## config.mk

```make
export PLATFORM = ihp-sg13g2
export DESIGN_NAME = wb_port_arbiter
export DESIGN_NICKNAME = d
export VERILOG_FILES = /design/src/rtl/wb_port_arbiter.sv
export SDC_FILE = /design/constraint.sdc
export NUM_CORES = 1
export LEC_CHECK = 0
export ABC_AREA = 1
export BUFFER_PORTS_ARGS = -buffer_cell sg13g2_buf_4
export CORE_MARGIN = 25
export CORE_UTILIZATION = 53
export DETAILED_ROUTE_END_ITERATION = 10
export PLACE_DENSITY = 0.82
export REMOVE_ABC_BUFFERS = 1
export SETUP_SLACK_MARGIN = 0.02
export SLEW_MARGIN = 20
export SYNTH_ARGS = -nofsm -noshare
export SYNTH_HDL_FRONTEND = slang
export SYNTH_SLANG_ARGS = --single-unit
```

## constraint.sdc

```tcl
create_clock -name clk_i -period 1.16 [get_ports clk_i]
set_input_delay 0.232 -clock clk_i [delete_from_list [all_inputs] [get_ports clk_i]]
set_output_delay 0.232 -clock clk_i [all_outputs]
set_load 0.02 [all_outputs]
```

## src/rtl/wb_port_arbiter.sv

```systemverilog
// Register-file write-port arbiter: the pipeline WB stage has priority, and LLU results wait in a
// one-entry hold register. A starvation counter eventually forces the held result in ahead of the pipe.
module wb_port_arbiter #(
  parameter int STARVE_MAX = 4,
  parameter int CNT_W      = 3
) (
  input  logic        clk_i,
  input  logic        rst_n_i,
  input  logic        pipe_valid_i,
  input  logic [4:0]  pipe_rd_i,
  input  logic [31:0] pipe_dat_i,
  input  logic        llu_valid_i,
  input  logic [4:0]  llu_rd_i,
  input  logic [31:0] llu_dat_i,
  output logic        llu_ready_o,
  output logic        pipe_stall_o,
  output logic        hold_valid_o,
  output logic [4:0]  hold_rd_o,
  output logic        rf_we_o,
  output logic [4:0]  rf_waddr_o,
  output logic [31:0] rf_wdata_o
);

  // state | meaning
  // IDLE  | hold register empty, LLU may hand over a result
  // PEND  | hold full, result losing arbitration to the pipe (counted)
  // FORCE | hold full, starvation limit reached: hold wins, pipe stalls
  typedef enum logic [1:0] {
    IDLE  = 2'd0,
    PEND  = 2'd1,
    FORCE = 2'd2
  } state_t;

  localparam logic [CNT_W-1:0] CNT_MAX = CNT_W'(STARVE_MAX);

  state_t            r_state, w_state_nxt;
  logic [CNT_W-1:0]  r_cnt, w_cnt_nxt;
  logic [4:0]        r_hold_rd, w_hold_rd_nxt;
  logic [31:0]       r_hold_dat, w_hold_dat_nxt;
  logic              r_we, w_we_nxt;
  logic [4:0]        r_waddr, w_waddr_nxt;
  logic [31:0]       r_wdata, w_wdata_nxt;
  logic              w_hs;

  assign llu_ready_o  = (r_state == IDLE);
  assign hold_valid_o = (r_state != IDLE);
  assign hold_rd_o    = r_hold_rd;
  assign rf_we_o      = r_we;
  assign rf_waddr_o   = r_waddr;
  assign rf_wdata_o   = r_wdata;
  assign w_hs         = llu_valid_i & llu_ready_o;

  always_comb begin
    w_state_nxt    = r_state;
    w_cnt_nxt      = r_cnt;
    w_hold_rd_nxt  = r_hold_rd;
    w_hold_dat_nxt = r_hold_dat;
    w_we_nxt       = 1'b0;
    w_waddr_nxt    = r_waddr;
    w_wdata_nxt    = r_wdata;
    pipe_stall_o   = 1'b0;
    case (r_state)
      IDLE: begin
        if (pipe_valid_i) begin
          w_we_nxt    = (pipe_rd_i != 5'd0);
          w_waddr_nxt = pipe_rd_i;
          w_wdata_nxt = pipe_dat_i;
          // An LLU result aimed at the same rd is older than this pipe write: drop it.
          if (w_hs && (llu_rd_i != 5'd0) && (llu_rd_i != pipe_rd_i)) begin
            w_hold_rd_nxt  = llu_rd_i;
            w_hold_dat_nxt = llu_dat_i;
            w_cnt_nxt      = '0;
            w_state_nxt    = PEND;
          end
        end else if (w_hs) begin
          w_we_nxt    = (llu_rd_i != 5'd0);
          w_waddr_nxt = llu_rd_i;
          w_wdata_nxt = llu_dat_i;
        end
      end
      PEND: begin
        if (pipe_valid_i) begin
          w_we_nxt    = (pipe_rd_i != 5'd0);
          w_waddr_nxt = pipe_rd_i;
          w_wdata_nxt = pipe_dat_i;
          if (pipe_rd_i == r_hold_rd) begin
            w_cnt_nxt   = '0;
            w_state_nxt = IDLE;
          end else if ((r_cnt + CNT_W'(1)) >= CNT_MAX) begin
            w_cnt_nxt   = CNT_MAX;
            w_state_nxt = FORCE;
          end else begin
            w_cnt_nxt = r_cnt + CNT_W'(1);
          end
        end else begin
          w_we_nxt    = 1'b1;
          w_waddr_nxt = r_hold_rd;
          w_wdata_nxt = r_hold_dat;
          w_cnt_nxt   = '0;
          w_state_nxt = IDLE;
        end
      end
      FORCE: begin
        pipe_stall_o = pipe_valid_i;
        w_we_nxt     = 1'b1;
        w_waddr_nxt  = r_hold_rd;
        w_wdata_nxt  = r_hold_dat;
        w_cnt_nxt    = '0;
        w_state_nxt  = IDLE;
      end
      default: begin
        w_cnt_nxt   = '0;
        w_state_nxt = IDLE;
      end
    endcase
  end

  always_ff @(posedge clk_i or negedge rst_n_i) begin
    if (!rst_n_i) begin
      r_state    <= IDLE;
      r_cnt      <= '0;
      r_hold_rd  <= 5'd0;
      r_hold_dat <= 32'd0;
      r_we       <= 1'b0;
      r_waddr    <= 5'd0;
      r_wdata    <= 32'd0;
    end else begin
      r_state    <= w_state_nxt;
      r_cnt      <= w_cnt_nxt;
      r_hold_rd  <= w_hold_rd_nxt;
      r_hold_dat <= w_hold_dat_nxt;
      r_we       <= w_we_nxt;
      r_waddr    <= w_waddr_nxt;
      r_wdata    <= w_wdata_nxt;
    end
  end

endmodule

```

==> After elaboration in Yosys (flattened, before gate mapping) <==
Cells that the tools add are included.
{ "op_classes": {"reduce_logical": 11, "div": 0, "mul": 0, "n_eq_ne": 8, "shift": 0, "n_mux": 25, "order_cmp": 1, "bitwise_logic": 1, "addsub": 1} }
{ "ops": {"columns": ["cell", "n"], "rows": [
  ["32-bit two-way mux", 3],
  ["32-bit one-hot mux with 3 select lines", 1],
  ["3-bit two-way mux", 5],
  ["5-bit two-way mux", 3],
  ["5-bit one-hot mux with 3 select lines", 1],
  ["2-bit two-way mux", 5],
  ["5-bit nonzero test", 2],
  ["3-bit one-hot mux with 2 select lines", 1],
  ["3-bit AND reduction", 2],
  ["5-bit == test", 1],
  ["5-bit inequality test", 1],
  ["1-bit two-way mux", 4],
  ["4-bit inequality test, second input constant", 1],
  ["2-bit one-hot mux with 2 select lines", 1],
  ["2-bit AND reduction", 2],
  ["3-bit by 1-bit adder with 3-bit output, second input constant", 1],
  ["3-bit greater-or-equal comparator, second input constant", 1],
  ["3-bit by 2-bit inequality test with 1-bit output, second input constant", 1],
  ["1-bit one-hot mux with 3 select lines", 1],
  ["3-bit nonzero test", 1],
  ["2-bit by 1-bit == test with 1-bit output, second input constant", 1],
  ["2-bit == test, second input constant", 1],
  ["1-bit logical AND", 2],
  ["2-bit zero test", 1],
  ["4 further kinds", 4]
]} }
{ "totals": {"memories": 0, "output_inout_bits": 46, "regBits": 80, "romBits": 0, "ram_bits": 0, "word_cells": 54, "latch_bits": 0, "input_bits": 78} }

==> Logic depth before layout (Yosys ltp) <==
Gate-level depths: netlist of the first run.
{ "depth": {"depth_word": 7, "ltp_mapped": 10, "ltp_nobuf": 8} }

==> Worst setup path after synthesis of the first run <==
OpenSTA, ideal clock, no wires.
{ "synth_timing": {"kind": "reg2reg", "from": "register r_state[0]", "to": "register r_hold_dat[13]", "path_buffers": 3, "t_arrival_ps": 948, "setup_slack_ps": 85, "path_stages_with_launch": 9, "t_required_ps": 1034, "setup_time_ps": 126, "path_cell_list": "dfrbpq_1 -> nor2_2 -> nand2_2 -> nor3_2 -> nand2_1 -> buf_4 -> buf_8 -> buf_8 -> o21ai_1"} }
{ "synth_via": {"elab_chain_cells": 5} }
{ "synth_rtl": {"columns": ["element", "line_no", "text"], "rows": [
  ["start: declaration", "36", "state_t r_state, w_state_nxt;"],
  ["start signal: assignment", "128", "r_state <= w_state_nxt;"],
  ["2-bit zero test (*)", "45", "assign llu_ready_o = (r_state == IDLE);"],
  ["net llu_ready_o", "15", "output logic llu_ready_o,"],
  ["1-bit bitwise AND", "51", "assign w_hs = llu_valid_i & llu_ready_o;"],
  ["1-bit logical AND (2 in a row)", "69", "if (w_hs && (llu_rd_i != 5'd0) && (llu_rd_i != pipe_rd_i)) begin"],
  ["3-bit AND reduction (no line) (*)", null, null],
  ["end signal: assignment", "131", "r_hold_dat <= w_hold_dat_nxt;"],
  ["end: declaration", "39", "logic [31:0] r_hold_dat, w_hold_dat_nxt;"]
]} }
The timed path passes the listed nets; every way through them passes the cells marked *.
A chain may end at the register's enable or synchronous reset.

==> Worst setup path in the final report of the first run <==
{ "layout_timing": {"from": "register r_state[1]", "to": "register r_wdata[26] (netlist: rf_wdata_o[26])"} }
{ "layout_via": {"elab_chain_cells": 4, "elab_cells_between_ends": 8, "classes_between": "eq/ne: 3; mux: 1; bitwise: 1; reduce/logical: 3"} }
{ "layout_rtl": {"columns": ["element", "line_no", "text"], "rows": [
  ["2-bit zero test", "45, 62", null],
  ["1-bit bitwise AND", "51", null],
  ["3-bit by 2-bit inequality test with 1-bit output (no line)", null, null],
  ["2-bit AND reduction (no line)", null, null],
  ["end signal: assignment", "134", "r_wdata <= w_wdata_nxt;"],
  ["end: declaration", "42", "logic [31:0] r_wdata, w_wdata_nxt;"]
]} }
Parallel ways exist; a longest one is shown, timed or not.

==> results.json, run 1 <==
{
  "critPathArrivalTime_ps": 1350,
  "fmax_mhz": 872,
  "relSlewSlack": 0.910,
  "max-cap-violations": 0,
  "firstDrtPassIters": 4,
  "path_cells": "inv_4 > nor2_2 > nor2_2 > nor2_2 > buf_4 > buf_2 > a22oi_1 > a22oi_1",
  "finalHoldViolCount": 0,
  "pwr-share-comb": 0.253,
  "power_leakage_nw": 288,
  "yosysSeqAreaShare": 0.542,
  "p_sw_mw": 2.21,
  "min_period_ps": 1150,
  "fp.dieH_um": 167,
  "grt_pass1_vias": 4002,
  "final.setup.worst_slack_ps": 13.0,
  "cts_inserted_buffers": 17,
  "gr-usage-all-layers": 0.0863,
  "core_area_mm2": 0.0132,
  "finalWirelength_um": 18000,
  "internal_power_mw": 6.94,
  "rsz0062_at_grt": "true",
  "fin_area_mm2": 0.0101,
  "cts.path.max_buffers": 2,
  "drv_fanout": 1,
  "dp_slack_ps": -54.5,
  "cp_top_family": "buffers and inverters",
  "io_buffers": 123,
  "regArea_mm2": 0.00392,
  "floorplan.initialDensity": 0.550,
  "final.period_utilization": 0.989,
  "final_cell_mix": "buf_4 (129), nand2_1 (119), dfrbpq_1 (78), inv_1 (68), a22oi_1 (57)",
  "htree_levels": 4,
  "postSynthCellCount": 471,
  "max-vdd-ir-drop_mv": 11.5,
  "critPathRequiredTime_ps": 1360,
  "ys_dominant_reg_cell": "dfrbpq_1",
  "remaining_drc_errors": 0,
  "cts_tree": "done",
  "avgViaCountPerCell": 5.89,
  "critPathMaxStageDelay_ps": 230,
  "cts.sinks": 80,
  "slowest_stage": "dfrbpq_2",
  "drtIter0Drc": 268,
  "grt_use_metal4": 0.00111,
  "syn_avg_cell_area_um2": 15.4,
  "cp-end-kind": "flip-flop",
  "vias": 3908,
  "skew_ps": 3.10,
  "ys_types": 23,
  "rows": 30,
  "yosysWarnings": 1,
  "layout.nets": 743,
  "use_metal2": 0.225,
  "timing.critical_path.mode_cell": "nor2_2",
  "postLayoutCoreUtil": 0.763,
  "powerDensity_mw_per_mm2": 911,
  "die_w_um": 167,
  "placed_cell_area_mm2": 0.00938,
  "worstSetupPathType": "flip-flop to flip-flop",
  "pin_count": 124,
  "synth-seq-cells": 80,
  "sequentialPowerShare": 0.556,
  "globalRoute.busiestLayer": "Metal2",
  "multi_input_area_mm2": 0.00261,
  "cts.clk_slew.worst_paths_ps": 30,
  "hp-class": "input pin to flip-flop",
  "worstSetupStartpointType": "flip-flop",
  "status": "finished, violations left",
  "clkPwrFrac": 0.191,
  "final_common_cell": "buf_4",
  "violations": "max-fanout violations",
  "syn_to_final_growth_pct": 38.8,
  "worst-path-buf-inv": 3,
  "synth_area_mm2": 0.00724,
  "cts-root-buf": "buf_4",
  "cp_max_fo": 8,
  "grt_use_metal3": 0.130,
  "r2r_slack_ps": 10,
  "swShare": 0.242,
  "antenna_found_initial": 0,
  "die_area_mm2": 0.0278,
  "place_hpwl_um": 14400,
  "wl_per_cell_um": 27.1,
  "power_mw": 9.16,
  "fillers": 542,
  "setup-violations-final": 0,
  "grt_pass1_wl_um": 27500,
  "grt_max_degree": 17,
  "antenna_cells": 0,
  "ant_nets": 0,
  "gp_congestion": 0.546,
  "worst_pin_slew_ps": 225,
  "drive_gt1_frac": 0.299,
  "grt-ovfl-total": 0,
  "insertion_delay_ps": 330,
  "drv_slew": 0,
  "tapCellCount": 0
}
tightest hold or removal path: cells and delay by family:
| kind | cells | cell delay, ps |
|---|---|---|
| buffers and inverters | 2 | 90 |
| AO/OA/AOI/OAI | 1 | 50 |
metrics by stage:
step           hold slack [ps]  std cells  TNS, ps
6_report                  75.2        663        0
5_1_grt                   47.0        663     -484
3_3_place_gp               277        638     -415
4_1_cts                   65.2        656        0
3_5_place_dp               281        638     -643
2_1_floorplan              268        443   -61390
routing by layer:
metal,wire [um],part of all wire
Metal5,2,0.00011
Metal4,720,0.040
Metal3,7560,0.42
Metal2,9700,0.54
timing repair:
| action | CTS | global route |
|---|---|---|
| pin swaps | 2 | 12 |
| hold buffers | 0 | 0 |
| setup buffers | 1 | 7 |
| resized for setup | 6 | 33 |
| endpoints found under the setup margin | 40 | 67 |
cells in the mapped netlist, types with 6 or more instances:
library cell | instances | area share
buf_1 | 9 | 0.0090
a22oi_1 | 57 | 0.085
buf_2 | 11 | 0.014
nand2_1 | 122 | 0.12
inv_1 | 71 | 0.053
nor2_1 | 13 | 0.013
nand3_1 | 9 | 0.011
a21oi_1 | 23 | 0.029
xnor2_1 | 7 | 0.014
dfrbpq_1 | 80 | 0.54
o21ai_1 | 42 | 0.053
buf_8 | 6 | 0.020
flip-flops by register name (all words and copies together), names as in the netlist:
name        flops
rf_we_o         1
rf_wdata_o     32
r_state         2
r_cnt           3
rf_waddr_o      5
hold_rd_o       5
r_hold_dat     32
cell families after synthesis:
family	count (synthesis)	share of synthesized area
muxes	1	0.00251
and+or+nand+nor	156	0.164
buffers and inverters	100	0.101
AOI/OAI and AO/OA	123	0.169
DFF	80	0.542
xor gates and xnor gates	11	0.0221
power by group through the flow:
| stage | sequential (mW) | clock [mW] | combinational, mW |
|---|---|---|---|
| floorplan | 5.29 | 0 | 0.759 |
| global placement | 5.09 | 0 | 2.14 |
| detailed placement | 5.12 | 0 | 2.21 |
| CTS | 5.09 | 1.77 | 2.24 |
| global route | 5.16 | 1.90 | 2.53 |
| finish | 5.09 | 1.75 | 2.31 |
layout make-up:
cell class / instances / share of cell area
Inverter: 72 / 0.0404
Clock buffer: 17 / 0.0390
Timing Repair Buffer: 203 / 0.271
Multi-Input combinational cell: 291 / 0.260
Sequential cell: 80 / 0.390
final timing paths:
path,start,depth (start not counted),endpoint
min,llu_dat_i[25],3,r_hold_dat[25]
max reg2reg,r_state[1],8,rf_wdata_o[26]
min in group asynchronous,rst_n_i,1,rf_wdata_o[28]
max,r_state[1],8,rf_wdata_o[26]
min reg2reg,r_hold_dat[4],2,r_hold_dat[4]
max in group asynchronous,rst_n_i,3,hold_rd_o[3]
(Power assumes the default switching activity.)
==> run 2: changes to the inputs <==
- CTS_BUF_LIST: default -> sg13g2_buf_16
- RECOVER_POWER: default -> 25
==> results.json, run 2 (same netlist as run 1, synthesis figures left out) <==
{
  "r2r_start": "r_state[1]",
  "holdPathStages": 3,
  "reg2regPathDepth": 9,
  "rows": 30,
  "placed_cell_area_mm2": 0.00938,
  "multi_input_area_mm2": 0.00260,
  "worstSetupPathType": "flip-flop to flip-flop",
  "fin_area_mm2": 0.0103,
  "layout.nets": 738,
  "status": "finished, violations left",
  "gr-usage-all-layers": 0.0877,
  "relSlewSlack": 0.909,
  "drv_slew": 0,
  "grt_pass1_vias": 4010,
  "fillers": 526,
  "cp_max_fo": 8,
  "hp-start": "llu_dat_i[20]",
  "postLayoutCoreUtil": 0.779,
  "regArea_mm2": 0.00392,
  "ant_nets": 0,
  "cts-root-buf": "buf_16",
  "use_metal2": 0.227,
  "r2r_slack_ps": 70,
  "slowest_stage": "dfrbpq_2",
  "fp.dieH_um": 167,
  "fmax_mhz": 914,
  "finalHoldWorstSlack_ps": 199,
  "grt_pass1_wl_um": 27800,
  "vias": 3914,
  "core_area_mm2": 0.0132,
  "drtIter0Drc": 296,
  "r2r-end": "rf_wdata_o[26]",
  "cts.clk_slew.worst_paths_ps": 20,
  "grt-ovfl-total": 0,
  "skew_ps": 6.37,
  "wl_per_cell_um": 27.5,
  "cp_top_family": "buffers and inverters",
  "cts.path.max_buffers": 2,
  "timing.critical_path.mode_cell": "nor2_2",
  "place_hpwl_um": 14400,
  "postCtsHoldBufs": 0,
  "finalHoldViolCount": 0,
  "max-cap-violations": 0,
  "htree_levels": 4,
  "insertion_delay_ps": 210,
  "worst-path-buf-inv": 4,
  "final_common_cell": "buf_4",
  "min_period_ps": 1090,
  "floorplan.initialDensity": 0.550,
  "worst_pin_slew_ps": 227,
  "cts_inserted_buffers": 17,
  "cts.sinks": 80,
  "avgViaCountPerCell": 5.95,
  "io_buffers": 123,
  "powerDensity_mw_per_mm2": 1010,
  "power_leakage_nw": 282,
  "pin_count": 124,
  "violations": "max-fanout violations",
  "holdPathEnd": "r_hold_dat[20]",
  "tapCellCount": 0,
  "grt_max_degree": 17,
  "firstDrtPassIters": 5,
  "critPathMaxStageDelay_ps": 210,
  "path_cells": "inv_2 > nor2_2 > nor2_2 > nor2_2 > buf_2 > buf_8 > buf_8 > a22oi_1 > a22oi_1",
  "critPathArrivalTime_ps": 1170,
  "hp-class": "input pin to flip-flop",
  "drive_gt1_frac": 0.283,
  "globalRoute.busiestLayer": "Metal2",
  "setup-violations-final": 0,
  "antenna_found_initial": 0,
  "critPathRequiredTime_ps": 1240,
  "drv_fanout": 1,
  "die_w_um": 167,
  "final_cell_mix": "buf_4 (132), nand2_1 (120), dfrbpq_1 (78), inv_1 (69), a22oi_1 (57)",
  "antenna_cells": 0,
  "die_area_mm2": 0.0278,
  "worstSetupStartpointType": "flip-flop",
  "grt_use_metal3": 0.133,
  "syn_to_final_growth_pct": 41.7,
  "cts_tree": "done",
  "final.period_utilization": 0.943,
  "power_mw": 10.4,
  "finalWirelength_um": 18100,
  "rsz0062_at_grt": "true",
  "remaining_drc_errors": 0,
  "grt_use_metal4": 0.00206,
  "gp_congestion": 0.546,
  "max-vdd-ir-drop_mv": 53.7,
  "cp-end-kind": "flip-flop"
}
-- run 2: repair_timing --
action | 4_1_cts | 5_1_grt
resized for setup | 6 | 17
setup buffers | 1 | 2
pin swaps | 2 | 9
endpoints found under the hold margin | 0 | 0
endpoints found under the setup margin | 27 | 59
-- run 2: cell type report --
| cell class | instances | share of cell area |
|---|---|---|
| inverter | 72 | 0.0387 |
| timing repair buffer | 198 | 0.250 |
| sequential | 80 | 0.382 |
| clock buffer | 17 | 0.0752 |
| multi-input combinational | 291 | 0.254 |
-- run 2: metrics by stage --
stage	worst slack, ps	cells	TNS (ps)
2_1_floorplan	-848	443	-61390
3_3_place_gp	-29.9	638	-415
3_5_place_dp	-54.5	638	-643
4_1_cts	2.34	656	0
5_1_grt	11.6	658	0
6_report	65.7	658	0
-- run 2: worst max path at each step --
stage,slack (ps),to,from,cells past startpoint
2_1_floorplan,-850,hold_rd_o[0],r_state[0],5
3_3_place_gp,-30,r_hold_dat[27],llu_rd_i[1],10
3_5_place_dp,-50,r_hold_dat[27],llu_rd_i[1],10
4_1_cts,2,rf_wdata_o[24],r_state[1],9
5_1_grt,10,rf_wdata_o[24],r_state[0],6
6_report,70,rf_wdata_o[26],r_state[1],9
-- run 2: where the power goes --
part           internal (mW)  total [mW]  switching, mW
registers               4.78        5.10          0.324
clock network           2.11        2.99          0.882
logic                   1.09        2.26           1.17
total                   7.98        10.4           2.38
-- run 2: worst reg2reg max path, stage delays in order (launching register included) --
cell and delay (ps):
dfrbpq_2 210, inv_2 50, nor2_2 80, nor2_2 70, nor2_2 100, buf_2 110, buf_8 80, buf_8 80
a22oi_1 70, a22oi_1 100
-- run 2: metal layers --
layer   routed length [um]  vias to the layer above  share of wire
Metal1                   -                     1982              -
Metal2                9920                     1820           0.55
Metal3                7690                      112           0.43
Metal4                 457                        0          0.025
Metal5                   0                        -              0
==> run 3: changes to the inputs <==
--- a/config.mk
+++ b/config.mk
@@ -9,8 +9,8 @@
 export BUFFER_PORTS_ARGS = -buffer_cell sg13g2_buf_4
 export CORE_MARGIN = 25
-export CORE_UTILIZATION = 53
+export CORE_UTILIZATION = 48
 export CTS_BUF_LIST = sg13g2_buf_16
 export DETAILED_ROUTE_END_ITERATION = 10
-export PLACE_DENSITY = 0.82
+export PLACE_DENSITY = 0.78
 export RECOVER_POWER = 25
 export REMOVE_ABC_BUFFERS = 1
==> constraint.sdc (replaced) <==
create_clock -name clk_i -period 0.9 [get_ports clk_i]
set_input_delay 0.09 -clock clk_i [delete_from_list [all_inputs] [get_ports clk_i]]
set_output_delay 0.09 -clock clk_i [all_outputs]
set_load 0.02 [all_outputs]
==> results.json, run 3 (same netlist as run 1, synthesis figures left out) <==
{
  "r2r-end": "rf_wdata_o[24]",
  "cts_tree": "done",
  "cts.sinks": 80,
  "wl_per_cell_um": 29.0,
  "grt_max_degree": 17,
  "gp_congestion": 0.543,
  "firstDrtPassIters": 4,
  "layout.cells.non_filler": 705,
  "floorplan.initialDensity": 0.491,
  "slowest_stage": "dfrbpq_2",
  "r2r_start": "r_state[0]",
  "pin_count": 124,
  "ant_nets": 0,
  "holdPathStages": 3,
  "core_area_mm2": 0.0147,
  "postLayoutCoreUtil": 0.782,
  "drv_slew": 0,
  "skew_ps": 2.82,
  "worst-path-buf-inv": 3,
  "max-cap-violations": 0,
  "multi_input_area_mm2": 0.00277,
  "max-vdd-ir-drop_mv": 15.4,
  "final_common_cell": "buf_4",
  "critPathMaxStageDelay_ps": 210,
  "gr-usage-all-layers": 0.0851,
  "cts_inserted_buffers": 17,
  "tapCellCount": 0,
  "critPathArrivalTime_ps": 1170,
  "relSlewSlack": 0.907,
  "cts-root-buf": "buf_16",
  "wl_metal2_um": 11300,
  "avgViaCountPerCell": 5.99,
  "finalWirelength_um": 20500,
  "powerDensity_mw_per_mm2": 1230,
  "remaining_drc_errors": 0,
  "drv_fanout": 1,
  "cp-end-kind": "flip-flop",
  "drtIter0Drc": 353,
  "critPathRequiredTime_ps": 990,
  "grt_pass1_vias": 4122,
  "antenna_found_initial": 0,
  "holdPathEnd": "r_hold_dat[4]",
  "violations": "max-fanout violations, negative setup slack",
  "cts.path.max_buffers": 2,
  "worstSetupPathType": "flip-flop to flip-flop",
  "antenna_cells": 0,
  "status": "finished, violations left",
  "final_cell_mix": "buf_4 (127), nand2_1 (106), dfrbpq_1 (78), inv_1 (68), buf_1 (61)",
  "htree_levels": 4,
  "grt_pass1_wl_um": 29000,
  "fin_area_mm2": 0.0115,
  "dp_slack_ps": -174,
  "power_leakage_nw": 336,
  "die_w_um": 173,
  "setup_tns_ps": -9910,
  "fmax_mhz": 928,
  "min_period_ps": 1080,
  "worst_pin_slew_ps": 233,
  "die_area_mm2": 0.0299,
  "place_hpwl_um": 14500,
  "worstSetupStartpointType": "flip-flop",
  "final.period_utilization": 1.20,
  "drive_gt1_frac": 0.359,
  "postCtsHoldBufs": 0,
  "final.setup.worst_slack_ps": -178,
  "regArea_mm2": 0.00392,
  "cp_top_family": "buffers and inverters",
  "io_buffers": 123,
  "hp-class": "input pin to flip-flop",
  "rows": 32,
  "grt-ovfl-total": 0,
  "setup-violations-final": 80,
  "placed_cell_area_mm2": 0.00969,
  "dp.cells": 660,
  "cts.clk_slew.worst_paths_ps": 20,
  "layout.nets": 785,
  "hp-start": "llu_dat_i[4]",
  "fp.dieH_um": 173,
  "rsz0062_at_grt": "true",
  "cp_max_fo": 8,
  "highest_layer": "Metal4",
  "metal4_length_um": 929,
  "vias": 4222,
  "finalHoldViolCount": 0,
  "r2r_slack_ps": -180,
  "wl_metal3_um": 8200,
  "syn_to_final_growth_pct": 59.2,
  "path_cells": "buf_1 > xnor2_1 > nor2_2 > buf_8 > buf_16 > nand2_1 > nand3_1 > mux2_1",
  "reg2regPathDepth": 8,
  "fillers": 554,
  "insertion_delay_ps": 210
}
run 3: cell types whose count changed in the layout (fill, tap and decap cells not counted), moves of 2 or more:
cell,before,now
nor2_1,12,10
nand2_1,120,106
buf_4,132,127
buf_1,44,61
nor2_2,6,8
nand2_2,3,17
a21oi_2,0,20
a21oi_1,23,3
buf_2,13,15
buf_16,17,28
buf_8,9,31
run 3: worst register-to-register path: stages, from the launching register on:
cell and delay (ps):
dfrbpq_2 210, buf_1 100, xnor2_1 130, nor2_2 90, buf_8 120, buf_16 90, nand2_1 30, nand3_1 70
mux2_1 120
run 3: cell type report:
cell class                      count  area share
Clock buffer                       17      0.0669
Sequential cell                    80       0.340
Timing Repair Buffer              245       0.317
Inverter                           72      0.0359
Multi-Input combinational cell    291       0.240
run 3: through the flow:
step                power (mW)  hold WS, ps
finish                    14.2         58.7
global route              14.7         47.0
CTS                       13.8         33.3
detailed placement        9.60          270
global placement          9.47          269
floorplan                 7.80          187
run 3: metal layers:
layer,vias up,track usage
Metal5,-,0
Metal4,0,0.00190
Metal3,163,0.128
Metal2,1978,0.221
Metal1,2081,-
run 3: how the worst max path moves through the flow:
stage / slack [ps] / startpoint / endpoint / cells after the start
floorplan: -1110 / r_state[0] / hold_rd_o[0] / 5
global placement: -150 / r_state[0] / r_hold_dat[7] / 7
detailed placement: -170 / r_state[0] / r_hold_dat[3] / 7
CTS: -120 / r_state[1] / r_hold_dat[10] / 7
global route: -240 / r_state[0] / rf_wdata_o[4] / 9
finish: -180 / r_state[0] / rf_wdata_o[24] / 8
run 3: report_power, final:
part           total (mW)  internal [mW]  switching, mW
sequential           6.58           6.16          0.419
clock                3.87           2.72           1.14
combinational        3.73           1.95           1.78
run 3: timing repair:
item                                    CTS  global route
endpoints found under the setup margin   81            83
pin swaps                                33            30
cloned                                    0             0
resized for setup                        74            48
setup buffers                            17            12
